==> src/rtl/alu_share_arbiter.sv <==
// -----------------------------------------------------------------------------
// alu_share_arbiter
//
// Shares one multi-cycle ALU between NUM_REQ requesters. A round-robin pick
// in idle selects an owner, which then holds the ALU for a whole transaction:
// every operand beat up to operand_last, then every result beat up to
// result_last. Result beats are steered to the owner only. A result beat
// that arrives while no transaction is waiting for one is dropped and raises
// a sticky error flag.
//
// Ports
//   clk, rst                 clock (rising edge), async active-low reset
//   req_operand_valid/_last  per-requester operand beat handshake
//   req_op, req_a, req_b     per-requester operand fields, slice i = req i
//   req_ready                per-requester beat accept (owner only)
//   req_result_valid         per-requester result valid (owner only)
//   req_result(_last/_rst)   result data and flags, broadcast
//   alu_operand_*, alu_op,
//   alu_a, alu_b, alu_ready  operand port toward the ALU
//   alu_result_*             result port from the ALU
//   grant                    one-hot owner, zero when idle
//   busy                     transaction in progress
//   err_unexpected_result    sticky, cleared only by reset
// -----------------------------------------------------------------------------
module alu_share_arbiter #(
  parameter int NUM_REQ           = 4,
  parameter int OP_WIDTH          = 3,
  parameter int OPERAND_BUS_WIDTH = 8,
  parameter int RESULT_BUS_WIDTH  = 16
) (
  input  logic                                   clk,
  input  logic                                   rst,
  input  logic [NUM_REQ-1:0]                     req_operand_valid,
  input  logic [NUM_REQ*OP_WIDTH-1:0]            req_op,
  input  logic [NUM_REQ*OPERAND_BUS_WIDTH-1:0]   req_a,
  input  logic [NUM_REQ*OPERAND_BUS_WIDTH-1:0]   req_b,
  input  logic [NUM_REQ-1:0]                     req_operand_last,
  output logic [NUM_REQ-1:0]                     req_ready,
  output logic [NUM_REQ-1:0]                     req_result_valid,
  output logic [RESULT_BUS_WIDTH-1:0]            req_result,
  output logic                                   req_result_last,
  output logic                                   req_result_rst,
  output logic                                   alu_operand_valid,
  output logic                                   alu_operand_last,
  output logic [OP_WIDTH-1:0]                    alu_op,
  output logic [OPERAND_BUS_WIDTH-1:0]           alu_a,
  output logic [OPERAND_BUS_WIDTH-1:0]           alu_b,
  input  logic                                   alu_ready,
  input  logic                                   alu_result_valid,
  input  logic                                   alu_result_last,
  input  logic                                   alu_result_rst,
  input  logic [RESULT_BUS_WIDTH-1:0]            alu_result,
  output logic [NUM_REQ-1:0]                     grant,
  output logic                                   busy,
  output logic                                   err_unexpected_result
);

  localparam int IDX_W = (NUM_REQ > 1) ? $clog2(NUM_REQ) : 1;

  typedef enum logic [1:0] {
    S_IDLE = 2'd0,
    S_OPER = 2'd1,
    S_RES  = 2'd2
  } state_t;

  state_t               state_q, state_d;
  logic [NUM_REQ-1:0]   grant_q, grant_d;
  logic [IDX_W-1:0]     owner_q, owner_d;
  logic [IDX_W-1:0]     rr_ptr_q, rr_ptr_d;
  logic                 err_q, err_d;

  logic [IDX_W-1:0]     pick_idx_s;
  logic [IDX_W-1:0]     ptr_next_s;
  logic                 beat_accept_s;
  logic                 result_done_s;

  // First requesting index at or after ptr, wrapping modulo NUM_REQ.
  function automatic logic [IDX_W-1:0] rr_pick(
    input logic [NUM_REQ-1:0] valid_vec,
    input logic [IDX_W-1:0]   ptr
  );
    logic [IDX_W-1:0] sel;
    logic             found;
    int               idx;
    sel   = ptr;
    found = 1'b0;
    for (int k = 0; k < NUM_REQ; k++) begin
      idx = (int'(ptr) + k) % NUM_REQ;
      if (!found && valid_vec[idx]) begin
        sel   = IDX_W'(idx);
        found = 1'b1;
      end else begin
        found = found;
      end
    end
    return sel;
  endfunction

  assign pick_idx_s    = rr_pick(req_operand_valid, rr_ptr_q);
  assign ptr_next_s    = (owner_q == IDX_W'(NUM_REQ - 1)) ? {IDX_W{1'b0}}
                                                          : owner_q + {{(IDX_W-1){1'b0}}, 1'b1};
  assign beat_accept_s = alu_operand_valid && alu_ready;
  assign result_done_s = (state_q == S_RES) && alu_result_valid && alu_result_last;

  // Next-state, owner selection, pointer advance and error capture.
  always_comb begin
    state_d  = state_q;
    grant_d  = grant_q;
    owner_d  = owner_q;
    rr_ptr_d = rr_ptr_q;
    // A result beat is only legitimate while the owner awaits results.
    err_d    = err_q | (alu_result_valid && (state_q != S_RES));
    case (state_q)
      S_IDLE: begin
        if (|req_operand_valid) begin
          state_d = S_OPER;
          owner_d = pick_idx_s;
          grant_d = {{(NUM_REQ-1){1'b0}}, 1'b1} << pick_idx_s;
        end else begin
          grant_d = {NUM_REQ{1'b0}};
        end
      end
      S_OPER: begin
        // Ownership stays locked even if the owner drops valid.
        if (beat_accept_s && alu_operand_last) begin
          state_d = S_RES;
        end else begin
          state_d = S_OPER;
        end
      end
      S_RES: begin
        // result_last without result_valid is not a beat.
        if (result_done_s) begin
          state_d  = S_IDLE;
          grant_d  = {NUM_REQ{1'b0}};
          rr_ptr_d = ptr_next_s;
        end else begin
          state_d = S_RES;
        end
      end
      default: begin
        state_d = S_IDLE;
        grant_d = {NUM_REQ{1'b0}};
        owner_d = {IDX_W{1'b0}};
      end
    endcase
  end

  // State, owner, pointer and sticky error registers.
  always_ff @(posedge clk or negedge rst) begin
    if (!rst) begin
      state_q  <= S_IDLE;
      grant_q  <= {NUM_REQ{1'b0}};
      owner_q  <= {IDX_W{1'b0}};
      rr_ptr_q <= {IDX_W{1'b0}};
      err_q    <= 1'b0;
    end else begin
      state_q  <= state_d;
      grant_q  <= grant_d;
      owner_q  <= owner_d;
      rr_ptr_q <= rr_ptr_d;
      err_q    <= err_d;
    end
  end

  // Zero-latency operand/result steering, gated by state so that every
  // steered output collapses to zero as soon as the state register resets.
  always_comb begin
    req_ready         = {NUM_REQ{1'b0}};
    req_result_valid  = {NUM_REQ{1'b0}};
    req_result        = {RESULT_BUS_WIDTH{1'b0}};
    req_result_last   = 1'b0;
    req_result_rst    = 1'b0;
    alu_operand_valid = 1'b0;
    alu_operand_last  = 1'b0;
    alu_op            = {OP_WIDTH{1'b0}};
    alu_a             = {OPERAND_BUS_WIDTH{1'b0}};
    alu_b             = {OPERAND_BUS_WIDTH{1'b0}};
    case (state_q)
      S_OPER: begin
        alu_operand_valid = req_operand_valid[owner_q];
        alu_operand_last  = req_operand_last[owner_q];
        alu_op            = req_op[owner_q*OP_WIDTH +: OP_WIDTH];
        alu_a             = req_a[owner_q*OPERAND_BUS_WIDTH +: OPERAND_BUS_WIDTH];
        alu_b             = req_b[owner_q*OPERAND_BUS_WIDTH +: OPERAND_BUS_WIDTH];
        req_ready         = grant_q & {NUM_REQ{alu_ready}};
      end
      S_RES: begin
        req_result_valid  = grant_q & {NUM_REQ{alu_result_valid}};
        req_result        = alu_result;
        req_result_last   = alu_result_last;
        req_result_rst    = alu_result_rst;
      end
      default: begin
        req_ready         = {NUM_REQ{1'b0}};
        req_result_valid  = {NUM_REQ{1'b0}};
      end
    endcase
  end

  assign grant                 = grant_q;
  assign busy                  = (state_q != S_IDLE);
  assign err_unexpected_result = err_q;

endmodule

==> config.mk <==
export PLATFORM = asap7
export DESIGN_NAME = alu_share_arbiter
export DESIGN_NICKNAME = d
export VERILOG_FILES = /design/src/rtl/alu_share_arbiter.sv
export SDC_FILE = /design/constraint.sdc
export NUM_CORES = 1
export LEC_CHECK = 0
export ABC_CLOCK_PERIOD_IN_PS = 525
export BUFFER_PORTS_ARGS = -buffer_cell BUFx2_ASAP7_75t_R
export CAP_MARGIN = 30
export CORE_MARGIN = 1
export CORE_UTILIZATION = 46
export CORNER = BC
export CTS_BUF_LIST = BUFx8_ASAP7_75t_R BUFx16f_ASAP7_75t_R
export DETAILED_ROUTE_END_ITERATION = 7
export PLACE_DENSITY = 0.86
export SLEW_MARGIN = 20
export SYNTH_ARGS = -nofsm -noshare
export SYNTH_HDL_FRONTEND = slang
export SYNTH_SLANG_ARGS = --single-unit
==> constraint.sdc <==
# times in ps, capacitances in fF
create_clock -name clk -period 525 [get_ports clk]
set_clock_uncertainty 5 [all_clocks]
set_input_delay 26.25 -clock clk [delete_from_list [all_inputs] [get_ports clk]]
set_output_delay 26.25 -clock clk [all_outputs]
set_load 1 [all_outputs]
==> impl_metrics.csv, run 1 <==
group,metric,value,unit
run_status,status,"completed",
global_route,grt_pass1_wl,1210,um
routing,routedLengthm2,240,um
global_route,grt_util_all_layers,0.103,
routing,dr_wl_m3,338,um
logic_synthesis,synthTopCellsByArea,"DFFASRHQNx1_ASAP7_75t_R 16%, AND2x2_ASAP7_75t_R 15%, AO21x1_ASAP7_75t_R 15%",
power,power.sequential.fraction,0.141,
cts,worst_skew_pair.late_latency,32,ps
timing,timing.final.crit_share,0.655,
worst_hold_path,hold_path_class,"in -> async",
floorplanning,number_of_placement_rows,27,
timing,grt_setup_unrepaired,"no",
layout,areaGrowthSynthToFinish,47.4,%
floorplanning,start_util,0.478,
cts,tritoncts_num_sinks,11,
timing,slew_violations,0,
power,comb_power_share,0.784,
setup_path,critical_path_peak_fanout,50,
cts,cts_inserted_buffers,3,
floorplanning,io_pins,159,
setup_path,startpoint_type,"flop",
global_route,grt_start_max_net_pins,51,
power,power_density,13200,mW/mm^2
power,p_total,0.000508,W
logic_synthesis,synth_cell_type_count,31,
floorplanning,design.core.area,54.7,um^2
setup_path,worstPathArrival,312,ps
timing,tns,0,ps
logic_synthesis,yosys.area.top_type_share,0.159,
flow_run,cap_violations,0,
layout,post-route-cell-area,38.6,um^2
logic_synthesis,syn-instance-count,252,
floorplanning,die_w,9.54,um
power,sw_frac_of_total,0.403,
cts,postCtsSetupRepairBufs,0,
power,power.static_leakage,24.0,nW
routing,vias,2925,
floorplanning,dieArea,91.0,um^2
logic_synthesis,yosys.area.top_type,"DFFASRHQNx1_ASAP7_75t_R",
setup_path,crit_type,"reg -> out",
setup_path,worstSetupEndpointType,"output port",
cts,tritoncts,"built",
layout,final_layout_size_suffix_gt1_frac,0.643,
place,hpwl,650,um
routing,m4_wl_post_dr,121,um
power,switchingPower,0.000205,W
logic_synthesis,synth_area,26.2,um^2
cts,clockBufferDepth,2,
place,port_buffers,158,
timing,fmax,2910,MHz
routing,detailedRoute.firstIterationViolations,110,
routing,routed_wire_length_per_instance,1.78,um
timing,period_needed,344,ps
place,finalWeightedCongestion,0.554,
cts,clk_transition_reported_paths,9,ps
logic_synthesis,yosys_warning_count,1,
timing,timing_hold_violations_final,0,
cts,htree_levels,1,
routing,firstDrtPassIters,3,
setup_path,critical_path_required,494,ps
power,power_frac_clock,0.075,
place,place_area,37.9,um^2
layout,num_antenna_cells,0,
global_route,grt-ovfl-total,0,
cts,clock_tree.root_cell,"BUFx8_ASAP7_75t_R",
floorplanning,die_h,9.54,um
timing,finalSetupViolations,0,
timing,slew-limit-headroom,0.423,
routing,route.antenna.remaining_nets,0,
power,ir_worst_vdd,0.00296,V
layout,fin_nets,510,
logic_synthesis,seq_area_frac_synth,0.159,
global_route,grt_pass1_vias,2770,
logic_synthesis,synth-seq-cells,11,
timing,worst_pin_slew,185,ps
routing,detail_route.vias_per_cell,6.40,
logic_synthesis,syn-mean-instance-area,0.104,um^2
cts,post_cts.resized_instances,0,
routing,wl,814,um
routing,remaining_drc_errors,0,
power,p_int,0.000303,W
[worst max-delay path, cell delays in order, from the launching register on]
cell and delay, ps:
DFFASRHQNx1_ASAP7_75t_R 38, BUFx3_ASAP7_75t_R 43, INVx1_ASAP7_75t_R 90, AO21x1_ASAP7_75t_R 37, OR2x2_ASAP7_75t_R 16, OA211x2_ASAP7_75t_R 25, BUFx2_ASAP7_75t_R 15
[cells in the final DEF, fill, tap and decap left out]
cell                       n
AND2x2_ASAP7_75t_R        45
AND3x1_ASAP7_75t_R        26
AO21x1_ASAP7_75t_R        45
AO221x1_ASAP7_75t_R        1
AO222x2_ASAP7_75t_R        1
AO22x1_ASAP7_75t_R         2
AO31x2_ASAP7_75t_R         1
AO32x1_ASAP7_75t_R         2
AOI21x1_ASAP7_75t_R        2
AOI22x1_ASAP7_75t_R        2
BUFx2_ASAP7_75t_R        159
BUFx3_ASAP7_75t_R          1
BUFx8_ASAP7_75t_R          3
DFFASRHQNx1_ASAP7_75t_R   11
INVx1_ASAP7_75t_R         18
NAND2x1_ASAP7_75t_R       12
NAND2x2_ASAP7_75t_R        1
NOR2x1_ASAP7_75t_R         5
OA211x2_ASAP7_75t_R       24
OA21x2_ASAP7_75t_R         2
OA222x2_ASAP7_75t_R        1
OA22x2_ASAP7_75t_R         1
OAI21x1_ASAP7_75t_R        1
OAI22x1_ASAP7_75t_R        3
OR2x2_ASAP7_75t_R         19
OR3x1_ASAP7_75t_R          1
OR4x1_ASAP7_75t_R          1
OR5x1_ASAP7_75t_R          1
TIEHIx1_ASAP7_75t_R       11
XOR2x2_ASAP7_75t_R         1
[cell families (layout without fill, tap and decap cells)]
logic type                after synthesis  after routing  synth area share
buffers and inverters                  40            181            0.0992
and+or+nand+nor                       111            111             0.375
xor gates and xnor gates                1              1           0.00613
AOI/OAI and AO/OA                      88             88             0.359
other                                   1             11           0.00167
DFF                                    11             11             0.159
[power groups by stage]
stage | registers, W | logic [W] | clock network, W
5_1_grt | 0.0000732 | 0.000416 | 0.0000395
3_5_place_dp | 0.0000719 | 0.000398 | 0
6_report | 0.0000715 | 0.000398 | 0.0000382
2_1_floorplan | 0.0000550 | 0.000327 | 0
4_1_cts | 0.0000714 | 0.000399 | 0.0000382
3_3_place_gp | 0.0000716 | 0.000394 | 0
[synth_stat cells, drive strengths merged]
master,n
OA222,1
AND2,45
NAND2,13
AOI21,2
OAI22,3
DFFASRHQN,11
OR2,19
OAI21,1
BUF,23
AND3,26
OA21,2
OA22,1
NOR2,5
OR4,1
XOR2,1
AO222,1
AO31,1
AO22,2
AO32,2
AO221,1
INV,17
AOI22,2
OA211,24
TIEHI,1
AO21,45
OR3,1
OR5,1
[through the flow]
| stage | hold WS [ps] | std cells | utilization | setup WS, ps |
|---|---|---|---|---|
| after floorplan | 4.35 | 262 | - | 332 |
| after global placement | 25.7 | 452 | 0.693 | 225 |
| after detailed placement | 25.7 | 452 | 0.693 | 222 |
| after CTS | 1.94 | 457 | 0.705 | 188 |
| after global routing | 2.64 | 457 | 0.705 | 170 |
| final | 2.01 | 457 | 0.705 | 181 |
[repair_timing]
item,CTS,global route
endpoints found under the setup margin,0,0
hold endpoints to repair,11,0
hold buffers,1,0
[final cells by class]
class | instances | area [um^2]
fillers | 332 | 16.1
repair buffers | 160 | 11.7
flip-flops and latches | 11 | 4.17
tie cells | 11 | 0.481
inverters | 17 | 0.744
well taps | 54 | 1.57
clock buffers | 3 | 0.525
multi-input cells | 200 | 19.4
clock inverters | 1 | 0.0437
[state kept, by name, indices dropped and copies added (netlist names)]
| signal | count |
|---|---|
| rr_ptr_q | 2 |
| owner_q | 2 |
| grant | 4 |
| state_q | 2 |
| err_unexpected_result | 1 |
[layer usage]
| metal | GRT usage | share of wire |
|---|---|---|
| M7 | 0 | 0 |
| M6 | 0 | 0 |
| M5 | 0.0768 | 0.14 |
| M4 | 0.0390 | 0.15 |
| M3 | 0.193 | 0.42 |
| M2 | 0.201 | 0.29 |
[path summary, 6_finish.rpt]
path / startpoint / to / slack (ps) / cells after the start
min reg2reg: grant[2]$_DFFE_PN0P_ / grant[2]$_DFFE_PN0P_ / 35 / 1
max: owner_q[0]$_DFFE_PN0P_ / alu_b[6] / 181 / 6
max reg2reg: owner_q[1]$_DFFE_PN0P_ / state_q[0]$_DFFE_PN0P_ / 232 / 4
min in group clk: alu_result_valid / err_unexpected_result$_DFF_PN0_ / 10 / 2
max in group asynchronous: rst / owner_q[1]$_DFFE_PN0P_ / 503 / 2
min: rst / err_unexpected_result$_DFF_PN0_ / 2 / 2
(Power assumes the default switching activity.)
==> run 2: changes to the inputs <==
ABC_AREA = 1   (was not set)
ABC_CLOCK_PERIOD_IN_PS = 337   (was 525)
CORE_UTILIZATION = 44   (was 46)
PLACE_DENSITY = 0.8   (was 0.86)
clock period = 337 ps   (was 525 ps; I/O delays follow)
==> impl_metrics.csv, run 2 <==
group,metric,value,unit
floorplanning,design.core.area,63.0,um^2
logic_synthesis,yosys.area.top_type,"OA21x2_ASAP7_75t_R",
cts,cts_inserted_buffers,3,
logic_synthesis,seq_area_frac_synth,0.145,
floorplanning,start_util,0.457,
layout,areaGrowthSynthToFinish,45.1,%
routing,detailedRoute.firstIterationViolations,87,
timing,period_needed,286,ps
cts,tritoncts,"built",
cts,tritoncts_num_sinks,11,
routing,wl,849,um
power,power_density,23400,mW/mm^2
global_route,grt-ovfl-total,0,
floorplanning,number_of_placement_rows,29,
logic_synthesis,synthTopCellsByArea,"OA21x2_ASAP7_75t_R 35%, DFFASRHQNx1_ASAP7_75t_R 14%, AND3x1_ASAP7_75t_R 8.5%",
global_route,grt_pass1_wl,1340,um
setup_path,critical_path_peak_fanout,20,
timing,tns,0,ps
setup_path,reg2reg_to,"grant[3]$_DFFE_PN0P_",
cts,clockBufferDepth,2,
routing,route.antenna.remaining_nets,0,
setup_path,r2r_cells,9,
layout,mostFrequentLayoutCells,"161 x BUFx2_ASAP7_75t_R, 98 x OA21x2_ASAP7_75t_R, 28 x AND3x1_ASAP7_75t_R",
run_status,status,"completed",
logic_synthesis,yosys_warning_count,1,
timing,worst_pin_slew,119,ps
logic_synthesis,synth_commonest_cells,"98 x OA21x2_ASAP7_75t_R, 28 x AND3x1_ASAP7_75t_R, 19 x BUFx2_ASAP7_75t_R, 19 x INVx1_ASAP7_75t_R, 17 x OAI21x1_ASAP7_75t_R",
routing,routedLengthm2,297,um
setup_path,critical_path_required,315,ps
layout,max_ffs_per_register,4,
routing,m4_wl_post_dr,115,um
routing,vias,3066,
setup_path,crit_type,"reg -> out",
layout,num_antenna_cells,0,
setup_path,worstPathArrival,264,ps
floorplanning,die_h,10.1,um
routing,routed.top_layer,"M5",
cts,post_cts.resized_instances,0,
logic_synthesis,syn-instance-count,268,
power,power.static_leakage,25.1,nW
setup_path,worst_r2r_startpoint,"rr_ptr_q[0]$_DFFE_PN0P_",
layout,fin_nets,533,
logic_synthesis,yosysMostFrequentCell,"OA21x2_ASAP7_75t_R",
place,post-place-cells,477,
cts,clk_transition_reported_paths,9,ps
layout,final_layout_size_suffix_gt1_frac,0.678,
place,pre_cts_ws,78.1,ps
flow_run,cap_violations,0,
timing,timing_hold_violations_final,0,
logic_synthesis,yosys.area.top_type_share,0.348,
setup_path,startpoint_type,"flop",
floorplanning,die_w,10.1,um
power,ir_worst_vdd,0.00572,V
worst_hold_path,hold_path_class,"in -> async",
routing,detail_route.vias_per_cell,6.33,
logic_synthesis,synth_area,28.8,um^2
logic_synthesis,yosys_most_used_dff,"DFFASRHQNx1_ASAP7_75t_R",
routing,firstDrtPassIters,3,
logic_synthesis,synth-seq-cells,11,
logic_synthesis,synth_async_sr_flop_share,1.00,
logic_synthesis,synth_cell_type_count,27,
layout,layout.cells.most_common,"BUFx2_ASAP7_75t_R",
cts,htree_levels,1,
timing,fmax,3500,MHz
cts,worst_skew_pair.late_latency,32,ps
place,port_buffers,158,
timing,finalSetupViolations,0,
global_route,grt_util_all_layers,0.0999,
routing,routed_wire_length_per_instance,1.75,um
timing,setup_slack,51.5,ps
cts,clock_tree.root_cell,"BUFx8_ASAP7_75t_R",
setup_path,worstSetupEndpointType,"output port",
floorplanning,dieArea,102,um^2
layout,final_cell_count_no_fill,484,
timing,grt_setup_unrepaired,"no",
place,hpwl,709,um
setup_path,ff2ff_setup_slack,75,ps
timing,timing.final.crit_share,0.847,
floorplanning,io_pins,159,
place,finalWeightedCongestion,0.562,
timing,slew-limit-headroom,0.628,
logic_synthesis,syn-mean-instance-area,0.107,um^2
global_route,grt_start_max_net_pins,45,
timing,slew_violations,0,
routing,dr_wl_m3,357,um
routing,remaining_drc_errors,0,
global_route,grt_pass1_vias,2952,
## run 2: worst max-delay path, stage by stage (launching register included)
cell	delay, ps
DFFASRHQNx1_ASAP7_75t_R	46
INVx1_ASAP7_75t_R	50
NOR2x1_ASAP7_75t_R	64
BUFx3_ASAP7_75t_R	36
OA21x2_ASAP7_75t_R	17
BUFx2_ASAP7_75t_R	14
## run 2: final cells by class
| type | count | area (um^2) |
|---|---|---|
| fill | 406 | 21.2 |
| multi-input combinational | 213 | 21.7 |
| tap | 58 | 1.69 |
| timing repair buffer | 166 | 12.2 |
| inverter | 21 | 0.948 |
| clock buffer | 3 | 0.525 |
| tie | 11 | 0.481 |
| clock inverter | 1 | 0.0437 |
| sequential | 11 | 4.17 |
## run 2: report_power, final
part / switching [W] / leakage [nW] / internal, W / total [W]
Combinational: 0.000376 / 23.4 / 0.000447 / 0.000823
Sequential: 0.0000270 / 1.26 / 0.0000690 / 0.0000960
Clock: 0.0000174 / 0.473 / 0.0000408 / 0.0000582
Total: 0.000421 / 25.1 / 0.000556 / 0.000977
## run 2: repair_timing
action,4_1_cts,5_1_grt
hold buffers,3,0
endpoints found under the hold margin,12,0
setup buffers,0,0
## run 2: through the flow
step	hold slack (ps)	instance area [um^2]	utilization	power, W
floorplan	-5.05	29.2	-	0.000766
global placement	16.6	41.0	0.651	0.000913
detailed placement	16.2	41.0	0.651	0.000920
CTS	3.52	41.8	0.663	0.000981
global route	4.28	41.8	0.663	0.00102
finish	3.95	41.8	0.663	0.000977
## run 2: logic make-up after synthesis
group	Yosys count	share of synthesized area
other	1	0.00152
DFF	11	0.145
xor gates and xnor gates	3	0.0167
and+or+nand+nor	78	0.261
buffers and inverters	43	0.0983
AOI/OAI and AO/OA	132	0.477
## run 2: worst max path at each step
| stage | cells past startpoint | slack [ps] | startpoint | endpoint |
|---|---|---|---|---|
| CTS | 5 | 51 | state_q[1]$_DFFE_PN0P_ | alu_a[6] |
| detailed placement | 9 | 78 | rr_ptr_q[0]$_DFFE_PN0P_ | grant[3]$_DFFE_PN0P_ |
| global route | 5 | 41 | state_q[1]$_DFFE_PN0P_ | alu_a[0] |
| global placement | 9 | 82 | rr_ptr_q[0]$_DFFE_PN0P_ | grant[3]$_DFFE_PN0P_ |
| floorplan | 10 | 134 | rr_ptr_q[0]$_DFFE_PN0P_ | grant[3]$_DFFE_PN0P_ |
| finish | 5 | 51 | state_q[1]$_DFFE_PN0P_ | alu_a[6] |
## run 2: layer usage
layer  track usage  vias to the layer above
M1               -                     1232
M2           0.220                     1541
M3           0.185                      215
M4          0.0288                       78
M5          0.0575                        0
M6               0                        0
M7               0                        -
==> run 3: changes to the inputs <==
ABC_CLOCK_PERIOD_IN_PS = 280   (was 337)
clock period = 280 ps   (was 337 ps; I/O delays follow)
==> impl_metrics.csv, run 3 (synthesis results as in run 2) <==
group,metric,value,unit
cts,postCtsSetupRepairBufs,0,
global_route,grt_pass1_vias,2944,
setup_path,critical_path_peak_fanout,10,
power,power.static_leakage,25.7,nW
routing,remaining_drc_errors,0,
layout,layout.filler_cells,401,
timing,worst_pin_slew,64.8,ps
routing,detail_route.vias_per_cell,6.31,
setup_path,worstPathArrival,250,ps
global_route,grt_util_all_layers,0.101,
timing,slew-limit-headroom,0.798,
layout,layout.cells.most_common,"BUFx2_ASAP7_75t_R",
timing,timing.final.crit_share,0.847,
layout,max_ffs_per_register,4,
cts,tritoncts_num_sinks,11,
global_route,grt_start_max_net_pins,45,
layout,mostFrequentLayoutCells,"161 x BUFx2_ASAP7_75t_R, 98 x OA21x2_ASAP7_75t_R, 28 x AND3x1_ASAP7_75t_R",
floorplanning,die_h,10.1,um
flow_run,cap_violations,0,
floorplanning,start_util,0.457,
cts,htree_levels,1,
routing,routed_wire_length_per_instance,1.75,um
timing,fmax,4220,MHz
setup_path,critical_path_required,293,ps
floorplanning,die_w,10.1,um
layout,fin_nets,538,
setup_path,reg2reg_to,"grant[2]$_DFFE_PN0P_",
floorplanning,design.core.area,63.0,um^2
cts,clockBufferDepth,2,
cts,worst_skew_pair.late_latency,33,ps
setup_path,startpoint_type,"flop",
timing,grt_setup_unrepaired,"no",
global_route,grt_pass1_wl,1350,um
cts,cts_inserted_buffers,3,
place,port_buffers,158,
routing,firstDrtPassIters,2,
setup_path,ff2ff_setup_slack,43,ps
global_route,grt-ovfl-total,0,
setup_path,endpoint,"grant[2]$_DFFE_PN0P_",
place,hpwl,727,um
setup_path,r2r_cells,9,
routing,vias,3087,
layout,areaGrowthSynthToFinish,47.1,%
setup_path,cp-startpoint,"rr_ptr_q[0]$_DFFE_PN0P_",
layout,num_antenna_cells,0,
layout,final_cell_count_no_fill,489,
floorplanning,dieArea,102,um^2
cts,tritoncts,"built",
routing,route.antenna.remaining_nets,0,
setup_path,worstSetupEndpointType,"flop",
run_status,status,"completed",
routing,wl,857,um
power,ir_worst_vdd,0.00606,V
timing,slew_violations,0,
worst_hold_path,hold_path_class,"in -> async",
routing,detailedRoute.firstIterationViolations,65,
power,power_density,28000,mW/mm^2
setup_path,worst_r2r_startpoint,"rr_ptr_q[0]$_DFFE_PN0P_",
timing,period_needed,237,ps
cts,clk_transition_reported_paths,9,ps
timing,tns,0,ps
timing,finalSetupViolations,0,
setup_path,crit_type,"reg -> reg",
cts,clock_tree.root_cell,"BUFx8_ASAP7_75t_R",
layout,final_layout_size_suffix_gt1_frac,0.684,
timing,timing_hold_violations_final,0,
floorplanning,io_pins,159,
place,post-place-cells,482,
place,finalWeightedCongestion,0.546,
floorplanning,number_of_placement_rows,29,
-- run 3: cell count changes in the layout (fill, tap and decap cells not counted), sizes merged --
cell | previous run | this run
BUF | 169 | 174
-- run 3: cell type report --
type / count / area, um^2 / area share
Sequential cell: 11 / 4.17 / 0.0985
Clock inverter: 1 / 0.0583 / 0.00138
Inverter: 21 / 0.948 / 0.0224
Tap cell: 58 / 1.69 / 0.0399
Multi-Input combinational cell: 213 / 21.7 / 0.513
Timing Repair Buffer: 171 / 12.7 / 0.301
Tie cell: 11 / 0.481 / 0.0114
Clock buffer: 3 / 0.525 / 0.0124
-- run 3: worst max-delay path, stage by stage (launching register included) --
cell and delay, ps:
DFFASRHQNx1_ASAP7_75t_R 66, BUFx3_ASAP7_75t_R 26, XNOR2x2_ASAP7_75t_R 30, OAI21x1_ASAP7_75t_R 10, AOI22x1_ASAP7_75t_R 15, NAND2x2_ASAP7_75t_R 17
NOR2x1_ASAP7_75t_R 14, AOI21x1_ASAP7_75t_R 16, NAND2x2_ASAP7_75t_R 11, OAI21x1_ASAP7_75t_R 10
-- run 3: power breakdown --
part | internal (W) | switching, W
registers | 0.0000829 | 0.0000203
logic | 0.000543 | 0.000467
clock network | 0.0000495 | 0.0000230
-- run 3: worst min-delay path by stage --
stage | end | cells after the start | startpoint
floorplan | err_unexpected_result$_DFF_PN0_ | 0 | rst
global placement | err_unexpected_result$_DFF_PN0_ | 1 | rst
detailed placement | grant[2]$_DFFE_PN0P_ | 1 | rst
CTS | state_q[0]$_DFFE_PN0P_ | 3 | rst
global route | state_q[0]$_DFFE_PN0P_ | 3 | rst
finish | state_q[1]$_DFFE_PN0P_ | 3 | rst
-- run 3: timing repair --
action	CTS	global route
resized for setup	0	0
hold endpoints to repair	12	0
hold buffers	3	0
-- run 3: per-layer routing --
metal / up-vias / track usage / routed length [um] / part of all wire
M6: 0 / 0 / 0 / 0
M5: 0 / 0.0554 / 78 / 0.091
M3: 227 / 0.189 / 366 / 0.43
M4: 78 / 0.0300 / 117 / 0.14
M1: 1242 / - / - / -
M7: - / 0 / 0 / 0
M2: 1540 / 0.219 / 295 / 0.34
-- run 3: through the flow --
| stage | power (W) | utilization | area (um^2) | hold WS, ps | worst slack (ps) |
|---|---|---|---|---|---|
| after floorplan | 0.000922 | - | 29.2 | -7.90 | 77.3 |
| after global placement | 0.00111 | 0.659 | 41.5 | 13.6 | 47.5 |
| after detailed placement | 0.00112 | 0.659 | 41.5 | 13.5 | 44.4 |
| after CTS | 0.00119 | 0.672 | 42.3 | 0.592 | 42.7 |
| after global routing | 0.00123 | 0.672 | 42.3 | 1.82 | 34.4 |
| final | 0.00119 | 0.672 | 42.3 | 1.46 | 43.0 |
